File: config.mk
export PLATFORM = asap7
export DESIGN_NAME = branch_unit
export DESIGN_NICKNAME = d
export VERILOG_FILES = /design/src/rtl/branch_unit.sv
export SDC_FILE = /design/constraint.sdc
export NUM_CORES = 1
export LEC_CHECK = 0
export BUFFER_PORTS_ARGS = -buffer_cell BUFx2_ASAP7_75t_R
export CORE_ASPECT_RATIO = 1.75
export CORE_MARGIN = 3
export CORE_UTILIZATION = 56
export CORNER = TC
export CTS_BUF_LIST = BUFx16f_ASAP7_75t_R
export DETAILED_ROUTE_END_ITERATION = 7
export PLACE_DENSITY = 0.92
export SLEW_MARGIN = 20
export SYNTH_ARGS = -nofsm -noshare
export SYNTH_HDL_FRONTEND = slang
export SYNTH_SLANG_ARGS = --single-unit
File: constraint.sdc
# times in ps, capacitances in fF
create_clock -name clk -period 430 [get_ports clk]
set_input_delay 64.5 -clock clk [delete_from_list [all_inputs] [get_ports clk]]
set_output_delay 64.5 -clock clk [all_outputs]
set_load 1 [all_outputs]
File: src/rtl/branch_unit.sv
// Branch resolution unit: owns the fetch PC, resolves conditional branches
// against the ALU's registered flags, and stalls one cycle when a branch
// arrives together with the ALU op whose flags it depends on.
module branch_unit #(
    parameter int PC_WIDTH  = 8,
    parameter int CNT_WIDTH = 8
) (
    input  logic                 clk,
    input  logic                 rst,
    input  logic                 alu_issue,
    input  logic                 zf,
    input  logic                 sf,
    input  logic                 of,
    input  logic                 pc_en,
    input  logic                 br_valid,
    input  logic [2:0]           br_cond,
    input  logic [PC_WIDTH-1:0]  br_target,
    output logic                 br_ready,
    output logic [PC_WIDTH-1:0]  pc,
    output logic                 fetch_valid,
    output logic                 taken,
    output logic [CNT_WIDTH-1:0] taken_cnt
);

    typedef enum logic [1:0] {
        RUN   = 2'd0,
        HOLD  = 2'd1,
        FLUSH = 2'd2
    } state_t;

    state_t                 state_q, state_d;
    logic [PC_WIDTH-1:0]    pc_q, pc_d;
    logic [PC_WIDTH-1:0]    target_q, target_d;
    logic [2:0]             cond_q, cond_d;
    logic                   taken_q, taken_d;
    logic [CNT_WIDTH-1:0]   cnt_q, cnt_d;

    // Condition evaluation against the flags presented this cycle.
    function automatic logic cond_met(input logic [2:0] c, input logic z,
                                      input logic s, input logic o);
        logic lt;
        lt = s ^ o;
        case (c)
            3'b000:  cond_met = 1'b1;
            3'b001:  cond_met = z;
            3'b010:  cond_met = !z;
            3'b011:  cond_met = lt;
            3'b100:  cond_met = !lt;
            3'b101:  cond_met = !z && !lt;
            3'b110:  cond_met = z || lt;
            default: cond_met = 1'b0;
        endcase
    endfunction

    // Combinational handshake/fetch outputs, forced low while in reset.
    always_comb begin
        fetch_valid = !rst && (state_q == RUN);
        br_ready    = !rst && (state_q == RUN) && !alu_issue;
    end

    assign pc        = pc_q;
    assign taken     = taken_q;
    assign taken_cnt = cnt_q;

    // Next-state, PC and branch-resolution logic.
    always_comb begin
        state_d  = state_q;
        pc_d     = pc_q;
        target_d = target_q;
        cond_d   = cond_q;
        taken_d  = 1'b0;
        cnt_d    = cnt_q;
        case (state_q)
            RUN: begin
                if (br_valid && !alu_issue) begin
                    if (cond_met(br_cond, zf, sf, of)) begin
                        pc_d    = br_target;
                        taken_d = 1'b1;
                        if (cnt_q != '1) cnt_d = cnt_q + 1'b1;
                        state_d = FLUSH;
                    end else begin
                        pc_d = pc_q + 1'b1;
                    end
                end else if (br_valid && alu_issue) begin
                    cond_d   = br_cond;
                    target_d = br_target;
                    state_d  = HOLD;
                end else if (pc_en) begin
                    pc_d = pc_q + 1'b1;
                end
            end
            HOLD: begin
                if (cond_met(cond_q, zf, sf, of)) begin
                    pc_d    = target_q;
                    taken_d = 1'b1;
                    if (cnt_q != '1) cnt_d = cnt_q + 1'b1;
                    state_d = FLUSH;
                end else begin
                    pc_d    = pc_q + 1'b1;
                    state_d = RUN;
                end
            end
            FLUSH: begin
                state_d = RUN;
            end
            default: begin
                state_d = RUN;
            end
        endcase
    end

    // State registers with synchronous active-high reset.
    always_ff @(posedge clk) begin
        if (rst) begin
            state_q  <= RUN;
            pc_q     <= '0;
            target_q <= '0;
            cond_q   <= '0;
            taken_q  <= 1'b0;
            cnt_q    <= '0;
        end else begin
            state_q  <= state_d;
            pc_q     <= pc_d;
            target_q <= target_d;
            cond_q   <= cond_d;
            taken_q  <= taken_d;
            cnt_q    <= cnt_d;
        end
    end

endmodule
File: asap7_excerpts/config.mk
# From asap7/config.mk (excerpt)
# A value set with ?= is a default, which the design's own settings replace.
export DONT_USE_CELLS          = *x1p*_ASAP7* *xp*_ASAP7*
export DONT_USE_CELLS          += SDF* ICG*
export MIN_ROUTING_LAYER       ?= M2
export MIN_CLK_ROUTING_LAYER   ?= M4
export MAX_ROUTING_LAYER       ?= M7
File: asap7_excerpts/tech.lef
# From asap7/lef/asap7_tech_1x_201209.lef (excerpt)
LAYER M1
  TYPE ROUTING ;
  DIRECTION VERTICAL ;
  PITCH 0.036 ;
  WIDTH 0.018 ;
END M1
LAYER M2
  TYPE ROUTING ;
  DIRECTION HORIZONTAL ;
  WIDTH 0.018 ;
  PITCH 0.045 0.036 ;
END M2
LAYER M3
  TYPE ROUTING ;
  DIRECTION VERTICAL ;
  PITCH 0.036 ;
  WIDTH 0.018 ;
END M3
LAYER M4
  TYPE ROUTING ;
  DIRECTION HORIZONTAL ;
  PITCH 0.048 ;
  WIDTH 0.024 ;
END M4
LAYER M5
  TYPE ROUTING ;
  DIRECTION VERTICAL ;
  PITCH 0.048 ;
  WIDTH 0.024 ;
END M5
LAYER M6
  TYPE ROUTING ;
  DIRECTION HORIZONTAL ;
  PITCH 0.064 ;
  WIDTH 0.032 ;
END M6
LAYER M7
  TYPE ROUTING ;
  DIRECTION VERTICAL ;
  PITCH 0.064 ;
  WIDTH 0.032 ;
  TYPE ROUTING ;
  DIRECTION VERTICAL ;
END M7
# From asap7/lef/asap7sc7p5t_28_R_1x_220121a.lef (excerpt)
SITE asap7sc7p5t
  CLASS CORE ;
  SIZE 0.054 BY 0.270 ;
END asap7sc7p5t
File: asap7_excerpts/setRC.tcl
# From asap7/setRC.tcl (excerpt)
# Resistance in kohm and capacitance in fF, per um of wire. Final timing uses extracted values instead.
set_layer_rc -layer M2 -resistance 4.62311E-02 -capacitance 1.84542E-01
set_layer_rc -layer M3 -resistance 3.63251E-02 -capacitance 1.53955E-01
set_layer_rc -layer M4 -resistance 2.03083E-02 -capacitance 1.89434E-01
set_layer_rc -layer M5 -resistance 1.93005E-02 -capacitance 1.71593E-01
set_layer_rc -layer M6 -resistance 1.18619E-02 -capacitance 1.76146E-01
set_layer_rc -layer M7 -resistance 1.25311E-02 -capacitance 1.47030E-01
set_wire_rc -signal -resistance 3.23151E-02 -capacitance 1.73323E-01
set_wire_rc -clock -resistance 5.13971E-02 -capacitance 1.44549E-01
File: asap7_excerpts/cells.lib
/* Parts of the Liberty data used for synthesis and timing (excerpt, values as in the source).
   Cells: for some kinds of gate, the type with the most total area after synthesis of run 1. Some
   cells of the worst setup path after layout of run 1 are included. Some of that path's arcs have
   their delay table, with only the index points near the path's slews and loads. Of an arc's
   conditions, only those that set its delay on the path are kept. Units and nominal conditions, the
   same in each file, are given once. Other cells, attributes and tables are omitted. */
/* asap7/lib/NLDM/asap7sc7p5t_AO_RVT_TT_nldm_211120.lib.gz */
library (asap7sc7p5t_AO_RVT_TT_nldm_211120) {
  delay_model : table_lookup;
  capacitive_load_unit (1,ff);
  leakage_power_unit : "1pW";
  time_unit : "1ps";
  voltage_unit : "1V";
  input_threshold_pct_fall : 50;
  input_threshold_pct_rise : 50;
  nom_temperature : 25;
  nom_voltage : 0.7;
  output_threshold_pct_fall : 50;
  output_threshold_pct_rise : 50;
  slew_lower_threshold_pct_fall : 10;
  slew_lower_threshold_pct_rise : 10;
  slew_upper_threshold_pct_fall : 90;
  slew_upper_threshold_pct_rise : 90;
  operating_conditions (PVT_0P7V_25C) {
    process : 1;
    temperature : 25;
    voltage : 0.7;
  }
  lu_table_template (delay_template_7x7_x1) {
    variable_1 : input_net_transition;
    variable_2 : total_output_net_capacitance;
  }
  cell (AO21x1_ASAP7_75t_R) {
    area : 0.08748;
    pin (Y) {
      direction : output;
      function : "(A1 * A2) + (B)";
      timing () {
        related_pin : "A2";
        timing_sense : positive_unate;
        timing_type : combinational;
        cell_rise (delay_template_7x7_x1) {
          index_1 ("20, 40");
          index_2 ("1.44, 2.88, 5.76");
          values ( \
            "24.5057, 30.5382, 42.0399", \
            "28.6033, 34.7902, 46.37" \
          );
        }
      }
    }
    pin (A1) {
      direction : input;
      capacitance : 0.556025;
    }
    pin (A2) {
      direction : input;
      capacitance : 0.57002;
    }
    pin (B) {
      direction : input;
      capacitance : 0.570737;
    }
  }
}
/* asap7/lib/NLDM/asap7sc7p5t_OA_RVT_TT_nldm_211120.lib.gz */
library (asap7sc7p5t_OA_RVT_TT_nldm_211120) {
  cell (OA211x2_ASAP7_75t_R) {
    area : 0.11664;
    leakage_power () {
      value : 158.446;
    }
    pin (Y) {
      direction : output;
      function : "(A1 * B * C) + (A2 * B * C)";
    }
    pin (A1) {
      direction : input;
      capacitance : 0.488092;
    }
    pin (A2) {
      direction : input;
      capacitance : 0.516908;
    }
    pin (B) {
      direction : input;
      capacitance : 0.393812;
    }
    pin (C) {
      direction : input;
      capacitance : 0.404454;
    }
  }
}
/* asap7/lib/NLDM/asap7sc7p5t_SEQ_RVT_TT_nldm_220123.lib */
library (asap7sc7p5t_SEQ_RVT_TT_nldm_220123) {
  cell (DFFHQNx1_ASAP7_75t_R) {
    area : 0.2916;
    leakage_power () {
      value : 229.737;
    }
    pin (QN) {
      direction : output;
      function : "IQN";
    }
    pin (CLK) {
      direction : input;
      capacitance : 0.474736;
    }
    pin (D) {
      direction : input;
      capacitance : 0.558822;
    }
    ff (IQN,IQNN) {
      clocked_on : "CLK";
      next_state : "!D";
    }
  }
}
/* asap7/lib/NLDM/asap7sc7p5t_SIMPLE_RVT_TT_nldm_211120.lib.gz */
library (asap7sc7p5t_SIMPLE_RVT_TT_nldm_211120) {
  lu_table_template (delay_template_7x7_x1) {
    variable_1 : input_net_transition;
    variable_2 : total_output_net_capacitance;
  }
  cell (AND2x2_ASAP7_75t_R) {
    area : 0.08748;
    pin (Y) {
      direction : output;
      function : "(A * B)";
      timing () {
        related_pin : "B";
        timing_sense : positive_unate;
        timing_type : combinational;
        cell_fall (delay_template_7x7_x1) {
          index_1 ("20, 40");
          index_2 ("1.44, 2.88");
          values ( \
            "24.3725, 27.4639", \
            "30.8326, 34.0313" \
          );
        }
      }
    }
    pin (A) {
      direction : input;
      capacitance : 0.483326;
    }
    pin (B) {
      direction : input;
      capacitance : 0.526322;
    }
  }
  cell (NAND2x1_ASAP7_75t_R) {
    area : 0.08748;
    leakage_power () {
      value : 91.2355;
    }
    pin (Y) {
      direction : output;
      function : "(!A) + (!B)";
    }
    pin (A) {
      direction : input;
      capacitance : 0.990183;
    }
    pin (B) {
      direction : input;
      capacitance : 0.990331;
    }
  }
  cell (NAND3x1_ASAP7_75t_R) {
    area : 0.16038;
    pin (Y) {
      direction : output;
      function : "(!A) + (!B) + (!C)";
      timing () {
        related_pin : "C";
        timing_sense : negative_unate;
        timing_type : combinational;
        cell_rise (delay_template_7x7_x1) {
          index_1 ("5, 10, 20, 40");
          index_2 ("1.44, 2.88, 5.76");
          values ( \
            "17.3499, 23.2327, 34.827", \
            "19.0814, 24.9986, 36.5961", \
            "22.6392, 28.6298, 40.2917", \
            "30.1082, 36.1532, 47.869" \
          );
        }
      }
    }
    pin (A) {
      direction : input;
      capacitance : 1.29358;
    }
    pin (B) {
      direction : input;
      capacitance : 1.26033;
    }
    pin (C) {
      direction : input;
      capacitance : 1.208;
    }
  }
  cell (NOR2x1_ASAP7_75t_R) {
    area : 0.08748;
    pin (Y) {
      direction : output;
      function : "(!A * !B)";
      timing () {
        related_pin : "B";
        timing_sense : negative_unate;
        timing_type : combinational;
        cell_rise (delay_template_7x7_x1) {
          index_1 ("10, 20");
          index_2 ("0.72, 1.44");
          values ( \
            "9.71345, 12.7294", \
            "12.2779, 15.8252" \
          );
        }
      }
    }
    pin (A) {
      direction : input;
      capacitance : 1.00136;
    }
    pin (B) {
      direction : input;
      capacitance : 1.01718;
    }
  }
  cell (OR3x1_ASAP7_75t_R) {
    area : 0.08748;
    leakage_power () {
      value : 98.7865;
    }
    pin (Y) {
      direction : output;
      function : "(A) + (B) + (C)";
    }
    pin (A) {
      direction : input;
      capacitance : 0.591509;
    }
    pin (B) {
      direction : input;
      capacitance : 0.553062;
    }
    pin (C) {
      direction : input;
      capacitance : 0.553348;
    }
  }
  cell (OR5x1_ASAP7_75t_R) {
    area : 0.11664;
    pin (Y) {
      direction : output;
      function : "(A) + (B) + (C) + (D) + (E)";
      timing () {
        related_pin : "D";
        timing_sense : positive_unate;
        timing_type : combinational;
        cell_fall (delay_template_7x7_x1) {
          index_1 ("20, 40, 80");
          index_2 ("2.88, 5.76");
          values ( \
            "59.6515, 71.5095", \
            "63.1926, 75.0521", \
            "68.937, 80.9289" \
          );
        }
      }
    }
    pin (A) {
      direction : input;
      capacitance : 0.516661;
    }
    pin (B) {
      direction : input;
      capacitance : 0.469667;
    }
    pin (C) {
      direction : input;
      capacitance : 0.468006;
    }
    pin (D) {
      direction : input;
      capacitance : 0.468636;
    }
    pin (E) {
      direction : input;
      capacitance : 0.505944;
    }
  }
  cell (XNOR2x2_ASAP7_75t_R) {
    area : 0.16038;
    pin (Y) {
      direction : output;
      function : "(A * B) + (!A * !B)";
      timing () {
        related_pin : "B";
        timing_sense : negative_unate;
        timing_type : combinational;
        when : "!A";
        cell_fall (delay_template_7x7_x1) {
          index_1 ("20, 40");
          index_2 ("1.44, 2.88");
          values ( \
            "38.2382, 41.883", \
            "42.1618, 45.8018" \
          );
        }
      }
    }
    pin (A) {
      direction : input;
      capacitance : 0.972655;
    }
    pin (B) {
      direction : input;
      capacitance : 0.940348;
    }
  }
}
* Yosys cells after proc, flatten, opt, wreduce, memory -nomap -nowiden
Cells that the tools add are included.
** Word-level totals
- Bits in registers :: 30
- Bits in latches :: 0
- Bits in writable memories :: 0
- Bits in read-only memories :: 0
- Bits of input ports :: 19
- Output and inout port bits :: 19
- Logic and storage cells :: 74
- Memories kept :: 0
** Operators by class
- Add/subtract/negate cells :: 2
- Multiply operators :: 0
- Divide/modulo/power cells :: 0
- $lt $le $gt $ge :: 0
- Equal/unequal tests :: 21
- Shift operators :: 0
- Mux-type cells :: 25
- Bitwise gates (word level) :: 2
- Reduce and logical (&&, ||, !) cells :: 18
** Operators with widths (count)
- two-way mux 8 bit :: 9
- one-hot mux 8 bit (2 select lines) :: 2
- == test 3 bit, second input constant :: 6
- adder 8 x 1 -> 8 bit, second input constant :: 2
- one-hot mux 1 bit (7 select lines) :: 2
- == test 3 x 2 -> 1 bit, second input constant :: 4
- two-way mux 2 bit :: 4
- inequality test 8 bit, second input constant :: 1
- == test 3 x 1 -> 1 bit, second input constant :: 2
- zero test 3 bit :: 2
- two-way mux 1 bit :: 6
- inequality test 3 x 2 -> 1 bit, second input constant :: 2
- AND reduction 3 bit :: 2
- logical AND 1 bit :: 5
- zero test 1 bit :: 4
- inequality test 2 x 1 -> 1 bit, second input constant :: 2
- one-hot mux 2 bit (2 select lines) :: 1
- AND reduction 4 bit :: 1
- inequality test 3 x 1 -> 1 bit, second input constant :: 1
- inequality test 3 bit, second input constant :: 1
- == test 2 x 1 -> 1 bit, second input constant :: 1
- zero test 2 bit :: 1
- inequality test 2 bit, second input constant :: 1
- one-hot mux 1 bit (2 select lines) :: 1
- 5 further kinds :: 5

* Longest topological paths before layout
Gate-level depths: netlist of run 1.
- Word-level depth :: 9
- Gate-level depth with buffers :: 7
- Gate-level depth less buffers :: 7

* Least setup slack after synthesis of run 1
OpenSTA, ideal clock, no wires.
- Path kind :: register -> register
- Start point :: register cnt_q[3] (netlist: taken_cnt[3])
- End point :: register cnt_q[1] (netlist: taken_cnt[1])
- Setup time :: 20.7 ps
- Arrival :: 297.2 ps
- Data required time :: 409.3 ps
- Setup slack :: 112.1 ps
- Cell stages (with the launch flop) :: 8
- Path buffers :: 0
- Clock period less this slack :: 317.9 ps
- Path through :: DFFHQNx1 OR5x1 OR4x1 AND2x2 NAND3x1 AO21x1 XNOR2x2 NOR2x1
** On the way
- Cells in the longest elaborated chain, start to end :: 5
- Elaborated cells between the ends (all ways) :: 6
- Classes of those cells :: 1 x eq/ne; 5 x mux
** RTL lines
- from (decl) :: RTL line 36 : logic [CNT_WIDTH-1:0] cnt_q, cnt_d;
- from (signal assigned) :: RTL line 127 : cnt_q <= cnt_d;
- inequality test 8 bit (*) :: RTL line 79, 96
- two-way mux 8 bit (*)
- two-way mux 8 bit (2 in a row)
- one-hot mux 8 bit (2 select lines) (*)
Every way passes the cells marked *; elsewhere a longest branch is shown, timed or not. The select of a mux whose other input is x is not followed.
A chain may end at the register's enable or synchronous reset.

* Worst setup path in the final report of run 1
Same ends and word-level chain as after synthesis.

* Cells and area after synthesis of run 1, for the excerpt's cell types
** Cells by type
- DFFHQNx1 :: count 30, total area 8.748 um^2
- OR3x1 :: count 36, total area 3.149 um^2
- NAND2x1 :: count 20, total area 1.750 um^2
- OA211x2 :: count 15, total area 1.750 um^2
- XNOR2x2 :: count 7, total area 1.123 um^2
- AO21x1 :: count 11, total area 0.962 um^2
- AND2x2 :: count 10, total area 0.875 um^2
- NOR2x1 :: count 6, total area 0.525 um^2
- OR5x1 :: count 2, total area 0.233 um^2
- NAND3x1 :: count 1, total area 0.160 um^2
- other types (14) :: count 94, total area 7.888 um^2
- all cells :: count 232, total area 27.163 um^2

* Cell delays on the worst setup path of the routed design of run 1
Loads are pin plus wire capacitance. Wire resistance can move a delay away from a plain table lookup.
** Start of the path
- Path kind :: register -> register
- Clock arrival at the launching flip-flop :: 39.2 ps
** Arcs
- DFFHQNx1 :: timing arc CLK -> QN, transitions rise -> fall, wire delay to the input 0.0 ps, slew at the input 9.3 ps, fanout 5, output load 4.29 fF, cell delay 66.3 ps
- OR5x1 :: timing arc D -> Y, transitions fall -> fall, wire delay to the input 0.1 ps, slew at the input 45.8 ps, fanout 4, output load 3.28 fF, cell delay 65.5 ps
- OR4x1 :: timing arc D -> Y, transitions fall -> fall, wire delay to the input 0.5 ps, slew at the input 35.6 ps, fanout 2, output load 1.67 fF, cell delay 47.3 ps
- AND2x2 :: timing arc B -> Y, transitions fall -> fall, wire delay to the input 0.1 ps, slew at the input 21.1 ps, fanout 1, output load 1.43 fF, cell delay 24.7 ps
- NAND3x1 :: timing arc C -> Y, transitions fall -> rise, wire delay to the input 0.2 ps, slew at the input 11.0 ps, fanout 4, output load 2.98 fF, cell delay 25.7 ps
- AO21x1 :: timing arc A2 -> Y, transitions rise -> rise, wire delay to the input 0.3 ps, slew at the input 38.5 ps, fanout 3, output load 2.77 fF, cell delay 33.9 ps
- XNOR2x2 :: timing arc B -> Y, transitions rise -> fall, wire delay to the input 0.3 ps, slew at the input 29.5 ps, fanout 1, output load 1.24 fF, cell delay 39.6 ps
- NOR2x1 :: timing arc B -> Y, transitions fall -> rise, wire delay to the input 0.2 ps, slew at the input 11.7 ps, fanout 1, output load 0.59 fF, cell delay 9.6 ps
** End of the path
- Arrival :: 353.3 ps
- Data required time :: 456.5 ps
- Setup slack :: 103.2 ps

==> flow_summary.ini, run 1 <==
[synthesis]
ys_seq_area_frac = 0.322
syn_area_um2 = 27.2
synth_area_leader_cell = DFFHQNx1
syn_nets = 251
ys_types = 24
synth.area.top_cells = DFFHQNx1 32%, OR3x1 12%, NAND2x1 6.4%
synthCells = 232
avgSynthCellArea_um2 = 0.117
yosys_warnings = 1
yosys.area.top_type_share = 0.322
ys_seq_elements = 30

[clock_network]
cts_max_path_buffers = 2
cts_max_level = 2
clkTransAtPathRegs_ps = 10
cts_sinks = 30
cts_resized = 0
post-cts-setup-buffers = 0
cts_made_buffers = 5
cts_tree = built
clockRootBuffer = BUFx16f
clock_latency_ps = 40
hold_buffers = 0

[critical_path]
endpoint_kind = flop
reg2regPathDepth = 7
reg2reg_slack_ps = 103
cp-start-kind = flop
r2r_start = taken_cnt[3]$_SDFFE_PP0P_
crit_type = flop to flop
cp_max_fo = 5
r2r_end = taken_cnt[1]$_SDFFE_PP0P_
worstPathArrival_ps = 353
worstPathRequired_ps = 456

[floorplan]
io_pins = 38
die_h_um = 15.2
coreArea_um2 = 46.7
start_util = 0.582
die_w_um = 11.3
row_count = 33
dieArea_um2 = 171

[run_status]
status = complete, no violations

[drt]
viasPerCell = 6.24
detail_route.first_pass.iterations = 4
highest_layer = M5
routed-wl-m4_um = 62
drt_iter0_markers = 47
wl_m3_um = 303
num_vias = 2089
drc = 0
routed_wl_um = 580
drtAntennaViolNets = 0
wire_per_inst_um = 1.73
drt-m2-wl_um = 183

[cells_and_area]
fillerInstances = 260
drive_gt1_frac = 0.323
diodes = 0
final_cell_mix = 37 x BUFx2, 36 x INVx1, 36 x OR3x1, 30 x DFFHQNx1, 20 x NAND2x1
nets = 287
syn_to_final_growth_pct = 21.4
final_cells = 335
layout_commonest_cell = BUFx2
stdcell_area_um2 = 33.0

[placement]
port_buffers = 37
dp_hpwl_um = 474
placed_cell_area_um2 = 31.2
dpl.cell_count = 327
routabilityCongestion = 0.525
place_ws_ps = 86.7

[global_route]
grt_max_degree = 23
grt_pass1_vias = 1990
grt_first_pass_wirelength_um = 936
grt_usage = 0.0422
grt.overflow.total = 0

[power_and_ir_drop]
pwr-share-comb = 0.193
intPower_uw = 199
p_leak_nw = 28.3
power.share.sequential = 0.365
swShare = 0.262
p_sw_uw = 70.6
ir_drop_mv = 4.70
pwr-share-clk = 0.443
power_density_nw_per_um2 = 8180

[timing]
clock.fmax_mhz = 3060
finalSetupTns_ps = 0
fin_skew_ps = 2.57
setup_viol = 0
slew_headroom = 0.444
fin_ws_ps = 103
worst_slew_pin_slew_ps = 178
maxSlewViolCount = 0
post-route-period-util = 0.760
rsz0062_at_grt = false
fin_crit_ps = 327
hold_viol = 0

[job]
drv_cap = 0

[worst_hold_path]
holdPathEnd = state_q[0]$_SDFFE_PP0P_
min_path_type = input port to flop
min_path_cells = 2
hp-start = br_valid
==> cell type report <==
class,instances,area (um2),area share
Multi-Input combinational cell,159,16.3,0.494
Sequential cell,30,8.75,0.265
Timing Repair Buffer,37,2.70,0.0818
Tap cell,66,1.92,0.0584
Clock buffer,5,1.60,0.0487
Inverter,35,1.53,0.0464
Clock inverter,3,0.160,0.00487
==> worst max path at each step <==
stage	to	start	slack, ps
5_1_grt	taken_cnt[1]$_SDFFE_PP0P_	taken_cnt[3]$_SDFFE_PP0P_	96
3_5_place_dp	pc[1]$_SDFFE_PP0P_	br_cond[2]	87
4_1_cts	taken_cnt[1]$_SDFFE_PP0P_	taken_cnt[3]$_SDFFE_PP0P_	104
6_report	taken_cnt[1]$_SDFFE_PP0P_	taken_cnt[3]$_SDFFE_PP0P_	103
2_1_floorplan	taken_cnt[1]$_SDFFE_PP0P_	taken_cnt[3]$_SDFFE_PP0P_	112
3_3_place_gp	pc[1]$_SDFFE_PP0P_	br_cond[2]	91
==> power by group through the flow <==
| stage | registers (mW) | logic, mW | clock network, mW |
|---|---|---|---|
| finish | 0.0983 | 0.0520 | 0.119 |
| global route | 0.0987 | 0.0549 | 0.124 |
| global placement | 0.0999 | 0.0511 | 0 |
| CTS | 0.0984 | 0.0521 | 0.120 |
| floorplan | 0.0992 | 0.0410 | 0 |
| detailed placement | 0.100 | 0.0518 | 0 |
==> sequential cells by signal, indices dropped and copies added, names as in the netlist <==
register / count
pc: 8
taken_cnt: 8
target_q: 8
state_q: 2
cond_q: 3
taken: 1
==> Yosys cell counts, drive strengths merged <==
cell type and instances:
OR3 36, AND3 11, AO21 11, XNOR2 7, AND4 3, OA21 6, AOI211 5, INV 35
AND2 10, OAI21 3, OR5 2, DFFHQN 30, XOR2 2, OA211 15, NAND2 20, BUF 8
NAND3 1, NOR3 2, AND5 5, NOR2 6, AO32 1, OR4 7, OR2 3, AOI21 3
==> cells by family (layout without fill, tap and decap cells) <==
family | after synthesis | in the layout | synth area share
AND/OR/NAND/NOR | 106 | 106 | 0.362
AO/OA/AOI/OAI | 44 | 44 | 0.185
buffers and inverters | 43 | 80 | 0.0778
flip-flops | 30 | 30 | 0.322
XOR/XNOR | 9 | 9 | 0.0531
==> worst max-delay path, cell delays in order, from the launching register on <==
cell	delay, ps
DFFHQNx1	66
OR5x1	65
OR4x1	47
AND2x2	25
NAND3x1	26
AO21x1	34
XNOR2x2	40
NOR2x1	10
==> metrics by stage <==
stage	power, mW	hold slack (ps)	utilization
global route	0.277	41.8	0.706
finish	0.270	43.0	0.706
CTS	0.270	42.5	0.706
global placement	0.151	57.3	0.669
floorplan	0.140	55.1	-
detailed placement	0.152	59.8	0.669
==> layer usage <==
layer | vias to the layer above | track usage
M4 | 27 | 0.0267
M1 | 881 | -
M5 | 0 | 0.0177
M6 | 0 | 0
M7 | - | 0
M3 | 94 | 0.0902
M2 | 1087 | 0.0706
(Power assumes the default switching activity.)
==> run 2, diff against run 1 <==
Clock period 430 ps to 310 ps, I/O delays scaled along.
==> flow_summary.ini, run 2 (same netlist as run 1, synthesis figures left out) <==
[drt]
drc = 0
wire_per_inst_um = 1.72
drtAntennaViolNets = 0
drt_iter0_markers = 58
viasPerCell = 6.24
detail_route.first_pass.iterations = 2
num_vias = 2223
routed_wl_um = 612

[power_and_ir_drop]
p_sw_uw = 97.5
design_power_total_uw = 379
ir_drop_mv = 6.16
intPower_uw = 282
swShare = 0.257
pwr-share-clk = 0.428
p_leak_nw = 31.7
power.share.sequential = 0.354
pwr-share-comb = 0.218
power_density_nw_per_um2 = 10800

[placement]
placed_cell_area_um2 = 33.3
dp_hpwl_um = 500
dpl.cell_count = 349
port_buffers = 37
routabilityCongestion = 0.522
place_ws_ps = -10.3

[critical_path]
cp-start-kind = flop
worstPathArrival_ps = 327
crit_type = flop to flop
worstPathRequired_ps = 336
endpoint_kind = flop
cp_max_fo = 4

[cells_and_area]
final_cells = 356
stdcell_area_um2 = 35.0
syn_to_final_growth_pct = 28.8
fin_util = 0.749
drive_gt1_frac = 0.379
final_cell_mix = 37 x BUFx2, 36 x OR3x1, 35 x INVx1, 30 x DFFHQNx1, 22 x BUFx3
layout_commonest_cell = BUFx2
diodes = 0
nets = 309

[worst_hold_path]
min_path_type = input port to flop

[global_route]
grt_max_degree = 23
grt_first_pass_wirelength_um = 987
grt.overflow.total = 0
grt_usage = 0.0444
grt_pass1_vias = 2135

[timing]
clock.fmax_mhz = 3320
slew_headroom = 0.777
fin_crit_ps = 301
rsz0062_at_grt = false
timing.hold.ws_ps = 26.0
setup_viol = 0
post-route-period-util = 0.971
fin_ws_ps = 9.00
finalSetupTns_ps = 0
maxSlewViolCount = 0
worst_slew_pin_slew_ps = 71.3
hold_viol = 0
fin_skew_ps = 1.99

[clock_network]
hold_buffers = 0
cts_max_path_buffers = 2
post-cts-setup-buffers = 0
cts_max_level = 2
cts_tree = built
clock_latency_ps = 39
clkTransAtPathRegs_ps = 9
cts_resized = 0
cts_sinks = 30
clockRootBuffer = BUFx16f
cts_made_buffers = 5

[floorplan]
die_h_um = 15.2
die_w_um = 11.3
dieArea_um2 = 171
io_pins = 38
coreArea_um2 = 46.7
start_util = 0.582
row_count = 33

[job]
drv_cap = 0

[run_status]
status = complete, no violations
## run 2: cell count changes in the layout (fill, tap and decap cells not counted), sizes merged
cell / previous run / this run
BUF: 42 / 64
INV: 38 / 37
## run 2: power by group through the flow
stage / combinational [mW] / clock, mW / sequential [mW]
after floorplan: 0.0573 / 0 / 0.138
after global placement: 0.0811 / 0 / 0.136
after detailed placement: 0.0821 / 0 / 0.137
after CTS: 0.0831 / 0.163 / 0.134
after global routing: 0.0872 / 0.167 / 0.135
final: 0.0827 / 0.162 / 0.134
## run 2: path summary, 6_finish.rpt
check | start | slack (ps) | cells after the start | end
max | taken_cnt[4]$_SDFFE_PP0P_ | 9 | 7 | taken_cnt[1]$_SDFFE_PP0P_
min | br_valid | 26 | 2 | state_q[0]$_SDFFE_PP0P_
max reg2reg | taken_cnt[4]$_SDFFE_PP0P_ | 9 | 7 | taken_cnt[1]$_SDFFE_PP0P_
min reg2reg | taken_cnt[7]$_SDFFE_PP0P_ | 59 | 1 | taken_cnt[7]$_SDFFE_PP0P_
## run 2: layout make-up
type                    count  area [um2]
fillers                   244        11.7
inverters                  35        1.53
clock buffers               5        1.60
well taps                  66        1.92
repair buffers             59        4.62
flip-flops and latches     30        8.75
clock inverters             2       0.117
multi-input cells         159        16.4
## run 2: worst max-delay path: stages (launching register included)
cell	delay, ps
DFFHQNx1	55
OR5x1	55
OR4x1	47
AND2x2	31
NAND3x2	17
AO21x1	32
XNOR2x2	40
NOR2x1	9
## run 2: metal layers
| metal | global-route usage | up-vias | wire, um |
|---|---|---|---|
| M3 | 0.101 | 107 | 337 |
| M2 | 0.0715 | 1162 | 176 |
| M5 | 0.0177 | 0 | 32 |
| M7 | 0 | - | 0 |
| M1 | - | 923 | - |
| M4 | 0.0231 | 31 | 67 |
| M6 | 0 | 0 | 0 |
